### src/rtl/io_port_bank.sv
// Memory-mapped I/O port bank: CH registered output channels, CH synchronised input channels, sticky change flags.
// Define IO_DEBOUNCE_EN to add per-channel debounce counters of DEB_CYCLES cycles.
module io_port_bank #(
  parameter int          CH         = 3,
  parameter int          DW         = 8,
  parameter logic [31:0] BASE_ADDR  = 32'hFFFF_FC60,
  parameter int          DEB_CYCLES = 4
) (
  input  logic             clock,
  input  logic             reset,
  input  logic             io_read,
  input  logic             io_write,
  input  logic [31:0]      addr,
  input  logic [31:0]      wdata,
  output logic [31:0]      rdata,
  input  logic [CH*DW-1:0] in_pins,
  output logic [CH*DW-1:0] out_pins,
  output logic [CH-1:0]    chg_flag
);

  logic [31:0]   offset;
  logic [29:0]   word_idx;
  logic          stat_hit;
  logic [CH-1:0] chan_dec;
  logic [DW-1:0] stable_w [CH];

  // addr[1:0] is dropped by taking the word index of the wrapped offset
  assign offset   = addr - BASE_ADDR;
  assign word_idx = offset[31:2];
  assign stat_hit = (word_idx == 30'(CH));

  logic unused_bits;
  assign unused_bits = ^{wdata, offset[1:0]};

  for (genvar k = 0; k < CH; k++) begin : g_ch
    logic [DW-1:0] out_q;
    logic [DW-1:0] sync1_q;
    logic [DW-1:0] sync2_q;
    logic [DW-1:0] stable_q;
    logic          flag_q;
    logic          upd;
    logic          flag_clr;

    assign chan_dec[k] = (word_idx == 30'(k));

    always_ff @(posedge clock or posedge reset) begin
      if (reset) begin
        out_q <= '0;
      end else if (io_write && chan_dec[k]) begin
        out_q <= wdata[DW-1:0];
      end
    end

    always_ff @(posedge clock or posedge reset) begin
      if (reset) begin
        sync1_q  <= '0;
        sync2_q  <= '0;
        stable_q <= '0;
      end else begin
        sync1_q <= in_pins[k*DW +: DW];
        sync2_q <= sync1_q;
        if (upd) stable_q <= sync2_q;
      end
    end

`ifdef IO_DEBOUNCE_EN
    localparam int CW = $clog2(DEB_CYCLES) + 1;
    logic [CW-1:0] cnt_q;

    assign upd = (sync2_q != stable_q) && (cnt_q == CW'(DEB_CYCLES - 1));

    // any return to the stable value restarts qualification from zero
    always_ff @(posedge clock or posedge reset) begin
      if (reset) begin
        cnt_q <= '0;
      end else if (upd || (sync2_q == stable_q)) begin
        cnt_q <= '0;
      end else begin
        cnt_q <= cnt_q + 1'b1;
      end
    end
`else
    localparam int unused_deb = DEB_CYCLES;
    assign upd = (sync2_q != stable_q);
`endif

    assign flag_clr = (io_read && chan_dec[k]) || (io_write && stat_hit && wdata[k]);

    // a qualifying change on the same edge as a clear keeps the flag set
    always_ff @(posedge clock or posedge reset) begin
      if (reset) begin
        flag_q <= 1'b0;
      end else if (upd) begin
        flag_q <= 1'b1;
      end else if (flag_clr) begin
        flag_q <= 1'b0;
      end
    end

    assign out_pins[k*DW +: DW] = out_q;
    assign stable_w[k]          = stable_q;
    assign chg_flag[k]          = flag_q;
  end

  always_comb begin
    rdata = '0;
    if (io_read) begin
      if (stat_hit) rdata[CH-1:0] = chg_flag;
      for (int k = 0; k < CH; k++) begin
        if (chan_dec[k]) rdata[DW-1:0] = stable_w[k];
      end
    end
  end

endmodule
### config.mk
export PLATFORM = ihp-sg13g2
export DESIGN_NAME = io_port_bank
export DESIGN_NICKNAME = d
export VERILOG_FILES = /design/src/rtl/io_port_bank.sv
export SDC_FILE = /design/constraint.sdc
export NUM_CORES = 1
export LEC_CHECK = 0
export BUFFER_PORTS_ARGS = -buffer_cell sg13g2_buf_4
export CAP_MARGIN = 10
export CORE_UTILIZATION = 45
export CTS_CLUSTER_SIZE = 4
export DETAILED_ROUTE_END_ITERATION = 6
export GPL_TIMING_DRIVEN = 0
export PLACE_DENSITY = 0.75
export REMOVE_ABC_BUFFERS = 1
export SLEW_MARGIN = 20
export SYNTH_ARGS = -nofsm -noshare
export SYNTH_HDL_FRONTEND = slang
export SYNTH_SLANG_ARGS = --single-unit
### constraint.sdc
create_clock -name clock -period 2.45 [get_ports clock]
set_input_delay 0.3675 -clock clock [delete_from_list [all_inputs] [get_ports clock]]
set_output_delay 0.3675 -clock clock [all_outputs]
set_load 0.005 [all_outputs]
==> flow_summary_export.csv, run 1 <==
group,metric,value,unit
detailed_routing,drtPass1Iterations,4,
detailed_routing,first_iter_violations,92,
logic_synthesis,syn_inst,277,
floorplan,rows,32,
status,run_status,"finished with violations",
setup_path,cp_max_fo,8,
grt,grt_start_max_net_pins,17,
setup_path,end_kind,"output port",
hold_path,worstHoldPathType,"input port to flip-flop",
detailed_routing,antenna_violating_nets_post_route,0,
placed_design,port_buffers,100,
timing,finClkSkew,0.00332,ns
cts,cts.clk_slew.worst_paths,0.03,ns
finish,synthToLayoutAreaGrowth,26.5,%
grt,gr-usage-all-layers,6.21,%
floorplan,floorplan.die.height,159,um
logic_synthesis,avgSynthCellArea,25.0,sq um
logic_synthesis,syn-cell-area,6920,sq um
hold_path,worst_hold_path.num_cells,1,
timing,finalSetupViolCount,0,
power_and_ir_drop,power.share.combinational,4.3,%
logic_synthesis,seq_area_frac_synth,70.1,%
status,violations,"fanout limit",
finish,layoutNonFillerInstCount,396,
cts,clk_path_buf_depth,2,
cts,cts.htree.levels,4,
power_and_ir_drop,vdd_drop_max,3.63,mV
cts,post_cts_resize_count,0,
timing,final_max_slew_viol_count,0,
power_and_ir_drop,pwr-share-seq,68.1,%
floorplan,initial_core_util,46.4,%
grt,grt_pass1_vias,2403,
job,drv.max_cap_violation_count,0,
detailed_routing,metal4_length,45,um
detailed_routing,post_detailed_route_via_to_cell_ratio,5.49,
detailed_routing,drc,0,
finish,layout.cells.most_common,"buf_4",
placed_design,place_hpwl,8990,um
cts,post_cts_setup_inserts,0,
detailed_routing,highest-signal-layer,"Metal4",
cts,cts_num_sinks,99,
timing,slew-limit-headroom,77.5,%
timing,fin_ws,0.396,ns
setup_path,timing.reg2reg.worst_path_depth,4,
power_and_ir_drop,power.net_switching,0.463,mW
setup_path,setup.worst_path.class,"input port to output port",
setup_path,crit_chain,"buf_4 > nand4_1 > nor4_2 > nand4_1 > or2_1 > nor2_1 > buf_4",
cts,clock_tree.root_cell,"buf_4",
placed_design,dp_cells,366,
timing,tightestPinTransition,0.564,ns
finish,drive_above_1_share,30.8,%
power_and_ir_drop,p_clk_share,27.6,%
setup_path,required,2.08,ns
cts,cts-buffers-inserted,17,
detailed_routing,wirelength,11300,um
setup_path,critical_path.startpoint_type,"input port",
floorplan,design.die.area,25300,sq um
floorplan,core,14900,sq um
grt,grt.overflow.total,0,
floorplan,chipWidth,159,um
grt,antenna_found_initial,0,
setup_path,timing.critical_path.arrival,1.69,ns
floorplan,io_pins,151,
detailed_routing,routedLengthmetal2,5870,um
power_and_ir_drop,cellPowerDensity,371,nW/um^2
logic_synthesis,synth_flop_cell,"dfrbpq_1",
finish,nFillCells,730,
cts,ctsHoldBuffers,0,
timing,number_of_max_fanout_violations_in_the_final_report,1,
placed_design,globalplace.congestion,0.581,
finish,num_antenna_cells,0,
timing,hold_violations,0,
grt,grt_pass1_wl,17200,um
power_and_ir_drop,total_leakage_power,457,nW
detailed_routing,metal3_length,5400,um
finish,most-common-layout-cells,"101 x buf_4, 99 x dfrbpq_1, 29 x mux2_1",
logic_synthesis,yosys.cell_types.count,20,
power_and_ir_drop,netSwitchingFraction,14.2,%
logic_synthesis,ys_seq_elements,99,
logic_synthesis,synth.yosys.warnings,1,
detailed_routing,route.detailed.wl_per_inst,28.6,um
timing,min_period,2.05,ns
timing,period_share,83.8,%
timing,fmaxAchievable,487,MHz
cts,clkLatencyLatePin,0.33,ns
setup_path,critical_path.slowest_cell,"nand4_1",
power_and_ir_drop,power_report.internal_total,2.78,mW
placed_design,preCtsSetupSlack,0.379,ns
cts,cts_tree,"built",
setup_path,cp_slowest_stage_delay,0.31,ns
timing,rsz_0062_raised_after_global_routing,"no",
floorplan,well_tap_count,0,
finish,design.final.nets,477,
detailed_routing,total_via_count_in_the_routed_design,2174,
## Yosys cell counts, drive strengths merged (3+ instances only)
cell | number | area (sq um)
dfrbpq | 99 | 4850
buf | 55 | 399
mux2 | 29 | 526
xnor2 | 24 | 348
nand4 | 14 | 152
nor2 | 10 | 72.6
o21ai | 8 | 72.6
nor4 | 6 | 120
a22oi | 5 | 54.2
inv | 4 | 21.8
nand2 | 4 | 29.0
and4 | 3 | 43.5
mux4 | 3 | 114
nor2b | 3 | 27.2
nor3 | 3 | 27.2
or2 | 3 | 27.2
## per-layer routing
layer | up-vias | global-route usage (%)
Metal1 | 1195 | -
Metal2 | 965 | 14.9
Metal3 | 14 | 10.4
Metal4 | 0 | 0
Metal5 | - | 0
## kinds of logic after synthesis
group	Yosys count	share of synthesized area (%)
mux	32	9.26
buf+inv	59	6.08
simple gates	49	7.60
flops	99	70.1
compound gates	13	1.83
other cells	1	0.105
xor+xnor	24	5.03
## area by class of cell
type	count	area, sq um	area share, %
flip-flops and latches	99	4850	55.4
multi-input cells	118	1640	18.8
repair buffers	121	1600	18.3
clock buffers	17	392	4.48
tie cells	24	174	1.99
clock inverters	13	70.8	0.808
inverters	4	21.8	0.249
## power by group through the flow
stage / clock network [mW] / logic (mW) / registers (mW)
floorplan: 0 / 0.0595 / 2.23
global placement: 0 / 0.129 / 2.24
detailed placement: 0 / 0.140 / 2.23
global route: 0.983 / 0.154 / 2.21
CTS: 0.919 / 0.141 / 2.21
finish: 0.896 / 0.141 / 2.21
## worst max-delay path, delay by kind of cell
kind,cells,cell delay [ns]
and+or+nand+nor,5,1.13
buffers and inverters,2,0.19
## final timing paths
path                                      from                  to  slack (ns)
hold / removal                     in_pins[18]  g_ch[2].sync1_q[2]        0.12
min in group asynchronous                reset    g_ch[2].out_q[3]        0.44
max in group asynchronous                reset    g_ch[1].out_q[3]        1.48
hold reg to reg             g_ch[2].sync1_q[6]  g_ch[2].sync2_q[6]        0.19
setup / recovery                      addr[30]            rdata[3]        0.40
setup reg to reg           g_ch[1].stable_q[6]      g_ch[1].flag_q        1.68
## flip-flops by register name (all words and copies together) (netlist names)
name	flops
g_ch.out_q	24
g_ch.stable_q	24
g_ch.sync1_q	24
g_ch.sync2_q	24
g_ch.flag_q	3
## stage by stage
| step | hold slack, ns | cell area [sq um] | power (mW) | TNS, ns | utilization, % |
|---|---|---|---|---|---|
| 3_3_place_gp | 0.184 | 8140 | 2.37 | -34.37 | 54.5 |
| 5_1_grt | 0.0806 | 8750 | 3.35 | 0 | 58.7 |
| 2_1_floorplan | 0.184 | 6690 | 2.29 | 0 | - |
| 4_1_cts | 0.102 | 8750 | 3.27 | 0 | 58.7 |
| 6_report | 0.121 | 8750 | 3.25 | 0 | 58.7 |
| 3_5_place_dp | 0.184 | 8290 | 2.37 | 0 | 55.6 |
(Power assumes the default switching activity.)
==> run 2: changes to the inputs <==
- clock period: 2.45 -> 1.9 ns (I/O delays scaled with it)
==> run 2 against run 1 <==
The flow still finishes with violations (fanout limit). Non-clock buffer count grew 7. Clock-buffer cell count is the same. Critical endpoint unchanged. Sequential power grew 29%. Global-route usage is the same. Worst hold slack lost 0.082 ns. Critical path depth grew 1. Die area is the same. Clock skew is essentially flat. Highest routed layer unchanged.
==> flow_summary_export.csv, run 2 (same netlist as run 1, synthesis figures left out) <==
group,metric,value,unit
timing,slew-limit-headroom,77.0,%
floorplan,well_tap_count,0,
cts,cts.clk_slew.worst_paths,0.04,ns
finish,fin_util,59.3,%
cts,cts.htree.levels,4,
timing,finalSetupViolCount,0,
finish,most-common-layout-cells,"101 x buf_4, 99 x dfrbpq_1, 29 x mux2_1",
grt,antenna_found_initial,0,
power_and_ir_drop,power.net_switching,0.599,mW
detailed_routing,drtPass1Iterations,4,
hold_path,worstHoldPathType,"input port to flip-flop",
status,run_status,"finished with violations",
detailed_routing,drc,0,
detailed_routing,route.detailed.wl_per_inst,28.4,um
placed_design,globalplace.congestion,0.581,
status,violations,"fanout limit",
placed_design,port_buffers,100,
grt,grt.overflow.total,0,
grt,gr-usage-all-layers,6.21,%
finish,design.final.nets,484,
power_and_ir_drop,power.total,4.19,mW
detailed_routing,post_detailed_route_via_to_cell_ratio,5.48,
timing,hold_violations,0,
cts,post_cts_resize_count,0,
finish,multiInputGateArea,1640,sq um
placed_design,dp_cells,366,
power_and_ir_drop,netSwitchingFraction,14.3,%
timing,final_max_slew_viol_count,0,
floorplan,initial_core_util,46.4,%
power_and_ir_drop,total_leakage_power,454,nW
floorplan,chipWidth,159,um
detailed_routing,antenna_violating_nets_post_route,0,
floorplan,rows,32,
floorplan,io_pins,151,
grt,grt_pass1_vias,2403,
detailed_routing,wirelength,11400,um
finish,layoutNonFillerInstCount,403,
timing,min_period,1.77,ns
setup_path,critical_path.startpoint_type,"input port",
cts,cts-buffers-inserted,17,
timing,fmaxAchievable,566,MHz
floorplan,design.die.area,25300,sq um
setup_path,critPathLaunch,"addr[30]",
grt,grt_start_max_net_pins,17,
cts,cts_num_sinks,99,
placed_design,place_hpwl,8990,um
timing,period_share,92.9,%
floorplan,core,14900,sq um
power_and_ir_drop,power.share.combinational,4.5,%
finish,final-seq-area,4850,sq um
setup_path,timing.critical_path.arrival,1.48,ns
power_and_ir_drop,p_clk_share,27.6,%
setup_path,r2r-start,"g_ch[1].stable_q[6]",
power_and_ir_drop,vdd_drop_max,4.66,mV
power_and_ir_drop,cellPowerDensity,474,nW/um^2
power_and_ir_drop,power_report.internal_total,3.59,mW
timing,number_of_max_fanout_violations_in_the_final_report,1,
timing,rsz_0062_raised_after_global_routing,"no",
grt,grt_pass1_wl,17200,um
finish,layout.cells.most_common,"buf_4",
setup_path,cp_max_fo,8,
detailed_routing,total_via_count_in_the_routed_design,2209,
cts,clk_path_buf_depth,2,
setup_path,setup.worst_path.class,"input port to output port",
hold_path,worst_hold_startpoint,"in_pins[12]",
setup_path,end_kind,"output port",
cts,cts_tree,"built",
timing,tightestPinTransition,0.577,ns
timing,finClkSkew,0.00328,ns
finish,num_antenna_cells,0,
finish,synthToLayoutAreaGrowth,27.9,%
detailed_routing,first_iter_violations,90,
cts,clock_tree.root_cell,"buf_4",
finish,nFillCells,718,
setup_path,reg2reg_setup_slack,1.13,ns
floorplan,floorplan.die.height,159,um
cts,clkLatencyLatePin,0.33,ns
setup_path,required,1.62,ns
job,drv.max_cap_violation_count,0,
power_and_ir_drop,pwr-share-seq,67.9,%
finish,drive_above_1_share,30.5,%
## run 2: cell types whose count changed in the layout (fill, tap and decap cells not counted), sizes merged
cell,change
buf,+2
dlygate4sd3,+5
## run 2: final cells by class
cell class,count,area share (%)
clock inverters,13,0.799
clock buffers,17,4.43
inverters,4,0.246
flip-flops and latches,99,54.8
multi-input cells,118,18.5
repair buffers,128,19.2
tie cells,24,1.97
## run 2: routing by layer
| metal | part of all wire (%) | global-route usage, % | vias up | routed length [um] |
|---|---|---|---|---|
| Metal2 | 52 | 14.9 | 984 | 5970 |
| Metal1 | - | - | 1206 | - |
| Metal3 | 47 | 10.4 | 19 | 5410 |
| Metal5 | 0 | 0 | - | 0 |
| Metal4 | 0.45 | 0 | 0 | 52 |
## run 2: path summary, 6_finish.rpt
path / cells after the start / end
setup / recovery: 8 / rdata[3]
hold / removal: 1 / g_ch[1].sync1_q[4]
setup reg to reg: 4 / g_ch[1].flag_q
hold reg to reg: 0 / g_ch[0].sync2_q[2]
max in group asynchronous: 5 / g_ch[1].out_q[3]
min in group asynchronous: 3 / g_ch[2].out_q[3]
## run 2: worst max-delay path, cell delays in order
cell,delay (ns)
buf_4,0.07
nand4_1,0.17
nor4_2,0.27
nand4_1,0.14
buf_2,0.12
or2_1,0.19
nor2_1,0.12
buf_4,0.12
## run 2: power groups by stage
stage               Clock (mW)  Sequential, mW  Combinational, mW
floorplan                    0            2.88             0.0767
finish                    1.16            2.85              0.188
CTS                       1.19            2.85              0.181
detailed placement           0            2.88              0.180
global placement             0            2.89              0.167
global route              1.27            2.85              0.205
## run 2: metrics by stage
stage	hold slack [ns]	worst slack [ns]	setup TNS, ns	area [sq um]
after floorplan	0.184	-0.298	-29.49	6690
after global placement	0.184	-0.830	-81.63	8140
after detailed placement	0.184	-0.0885	-1.81	8290
after CTS	0.0193	0.0232	0	8750
after global routing	0.00104	0.0352	0	8850
final	0.0387	0.135	0	8850
## run 2: timing repair
| action | 4_1_cts | 5_1_grt |
|---|---|---|
| setup endpoints to repair | 0 | 8 |
| setup buffers | 0 | 2 |
| hold buffers | 0 | 5 |
| endpoints found under the hold margin | 0 | 5 |
==> run 3: changes to the inputs <==
- CORE_UTILIZATION: 45 -> 50
- PLACE_DENSITY: 0.75 -> 0.82
==> run 3 against run 2 <==
The run still ends with fanout limit unresolved. Setup slack worse by 0.028 ns. Via count up 1.7%. Core utilization is 6.7 points higher. Final cell count decreased by 1.2%. Register-to-register slack is essentially flat. Sequential cell count unchanged. Global-route usage up 0.88 points. Critical path depth down 1. Die area shrank 7.8%. Wire length up 2.8%. Clock skew about the same. Critical endpoint is now rdata[0].
==> flow_summary_export.csv, run 3 (same netlist as run 1, synthesis figures left out) <==
group,metric,value,unit
power_and_ir_drop,total_leakage_power,355,nW
placed_design,port_buffers,100,
timing,tightestPinTransition,0.584,ns
cts,cts.clk_slew.worst_paths,0.03,ns
timing,rsz_0062_raised_after_global_routing,"no",
detailed_routing,drc,0,
timing,number_of_max_fanout_violations_in_the_final_report,1,
placed_design,globalplace.congestion,0.607,
placed_design,place_hpwl,9530,um
finish,num_antenna_cells,0,
grt,gr-usage-all-layers,7.09,%
power_and_ir_drop,power.net_switching,0.584,mW
cts,clkLatencyLatePin,0.33,ns
setup_path,r2r-start,"g_ch[1].stable_q[6]",
cts,clock_tree.root_cell,"buf_4",
hold_path,worst_hold_startpoint,"in_pins[15]",
timing,setup_total_negative_slack,0,ns
detailed_routing,route.detailed.wl_per_inst,29.5,um
setup_path,critPathLaunch,"addr[30]",
placed_design,postPlaceCellArea,8290,sq um
setup_path,crit_chain,"buf_4 > nand4_1 > nor4_2 > nand4_1 > or2_1 > nor2b_1 > buf_4",
finish,nFillCells,586,
power_and_ir_drop,cellPowerDensity,476,nW/um^2
finish,design.final.nets,479,
grt,grt.overflow.total,0,
floorplan,core,13300,sq um
detailed_routing,first_iter_violations,89,
hold_path,worstHoldPathType,"input port to flip-flop",
power_and_ir_drop,vdd_drop_max,6.01,mV
setup_path,critical_path.startpoint_type,"input port",
floorplan,initial_core_util,52.1,%
detailed_routing,total_via_count_in_the_routed_design,2246,
cts,cts_tree,"built",
floorplan,chipWidth,153,um
timing,finClkSkew,0.00339,ns
setup_path,required,1.62,ns
cts,ctsHoldBuffers,0,
setup_path,end_kind,"output port",
timing,min_period,1.79,ns
status,run_status,"finished with violations",
job,drv.max_cap_violation_count,0,
cts,cts-buffers-inserted,17,
timing,period_share,94.4,%
setup_path,cp_max_fo,8,
power_and_ir_drop,p_clk_share,27.3,%
grt,grt_start_max_net_pins,17,
timing,hold_violations,0,
detailed_routing,wirelength,11700,um
floorplan,design.die.area,23300,sq um
setup_path,critical_path.slowest_cell,"nor4_2",
finish,layout.cells.most_common,"buf_4",
finish,layoutNonFillerInstCount,398,
finish,synthToLayoutAreaGrowth,26.7,%
floorplan,io_pins,151,
finish,final_design_area_no_fill,8770,sq um
setup_path,setup.worst_path.class,"input port to output port",
timing,finalSetupViolCount,0,
floorplan,well_tap_count,0,
power_and_ir_drop,netSwitchingFraction,14.0,%
floorplan,rows,30,
cts,cts_num_sinks,99,
grt,antenna_found_initial,0,
finish,final-seq-area,4850,sq um
setup_path,cp_slowest_stage_delay,0.27,ns
cts,cts.htree.levels,4,
power_and_ir_drop,power_report.internal_total,3.59,mW
detailed_routing,antenna_violating_nets_post_route,0,
status,violations,"fanout limit",
grt,grt_pass1_vias,2441,
timing,final_max_slew_viol_count,0,
power_and_ir_drop,power.share.combinational,4.4,%
placed_design,dp_cells,366,
finish,multiInputGateArea,1640,sq um
detailed_routing,post_detailed_route_via_to_cell_ratio,5.64,
finish,drive_above_1_share,30.9,%
setup_path,timing.critical_path.arrival,1.51,ns
floorplan,floorplan.die.height,153,um
grt,grt_pass1_wl,18000,um
timing,fmaxAchievable,558,MHz
timing,fin_worst_hold_slack,0.0409,ns
finish,most-common-layout-cells,"101 x buf_4, 99 x dfrbpq_1, 29 x mux2_1",
power_and_ir_drop,power.total,4.17,mW
cts,clk_path_buf_depth,2,
timing,slew-limit-headroom,76.7,%
detailed_routing,drtPass1Iterations,4,
power_and_ir_drop,pwr-share-seq,68.3,%
[run 3: power groups by stage]
stage / Combinational, mW / Clock, mW / Sequential, mW
4_1_cts: 0.183 / 1.17 / 2.85
5_1_grt: 0.201 / 1.25 / 2.85
3_3_place_gp: 0.166 / 0 / 2.89
6_report: 0.183 / 1.14 / 2.85
2_1_floorplan: 0.0767 / 0 / 2.88
3_5_place_dp: 0.182 / 0 / 2.88
[run 3: area by class of cell]
cell class / instances / area share, %
Clock inverter: 13 / 0.807
Tie cell: 24 / 1.99
Timing Repair Buffer: 123 / 18.5
Multi-Input combinational cell: 118 / 18.7
Sequential cell: 99 / 55.3
Clock buffer: 17 / 4.47
Inverter: 4 / 0.248
[run 3: routing by layer]
| layer | track usage, % | wire length [um] | vias up |
|---|---|---|---|
| Metal3 | 11.6 | 5350 | 39 |
| Metal4 | 0 | 245 | 0 |
| Metal1 | - | - | 1207 |
| Metal5 | 0 | 0 | - |
| Metal2 | 17.5 | 6160 | 1000 |
[run 3: worst max-delay path, delay by kind of cell]
family | cells | cell delay, ns
buffers and inverters | 2 | 0.20
and+or+nand+nor | 5 | 1.03
[run 3: worst paths after layout]
kind	cells after the start	to	slack [ns]
max	7	rdata[0]	0.11
min	1	g_ch[1].sync1_q[7]	0.04
max reg2reg	4	g_ch[1].flag_q	1.13
min reg2reg	0	g_ch[2].sync2_q[1]	0.19
max in group asynchronous	6	g_ch[0].sync2_q[7]	0.89
min in group asynchronous	3	g_ch[2].stable_q[7]	0.36
[run 3: timing repair]
| item | CTS | global route |
|---|---|---|
| pin swaps | 1 | 1 |
| gates resized for setup | 0 | 1 |
| setup buffers | 1 | 1 |
| cloned | 0 | 0 |
| setup endpoints to repair | 2 | 1 |
[run 3: through the flow]
stage | utilization (%) | worst slack [ns]
after floorplan | - | -0.298
after global placement | 61.3 | -0.815
after detailed placement | 62.4 | -0.133
after CTS | 66.0 | 0.0921
after global routing | 66.0 | 0.0250
final | 66.0 | 0.107
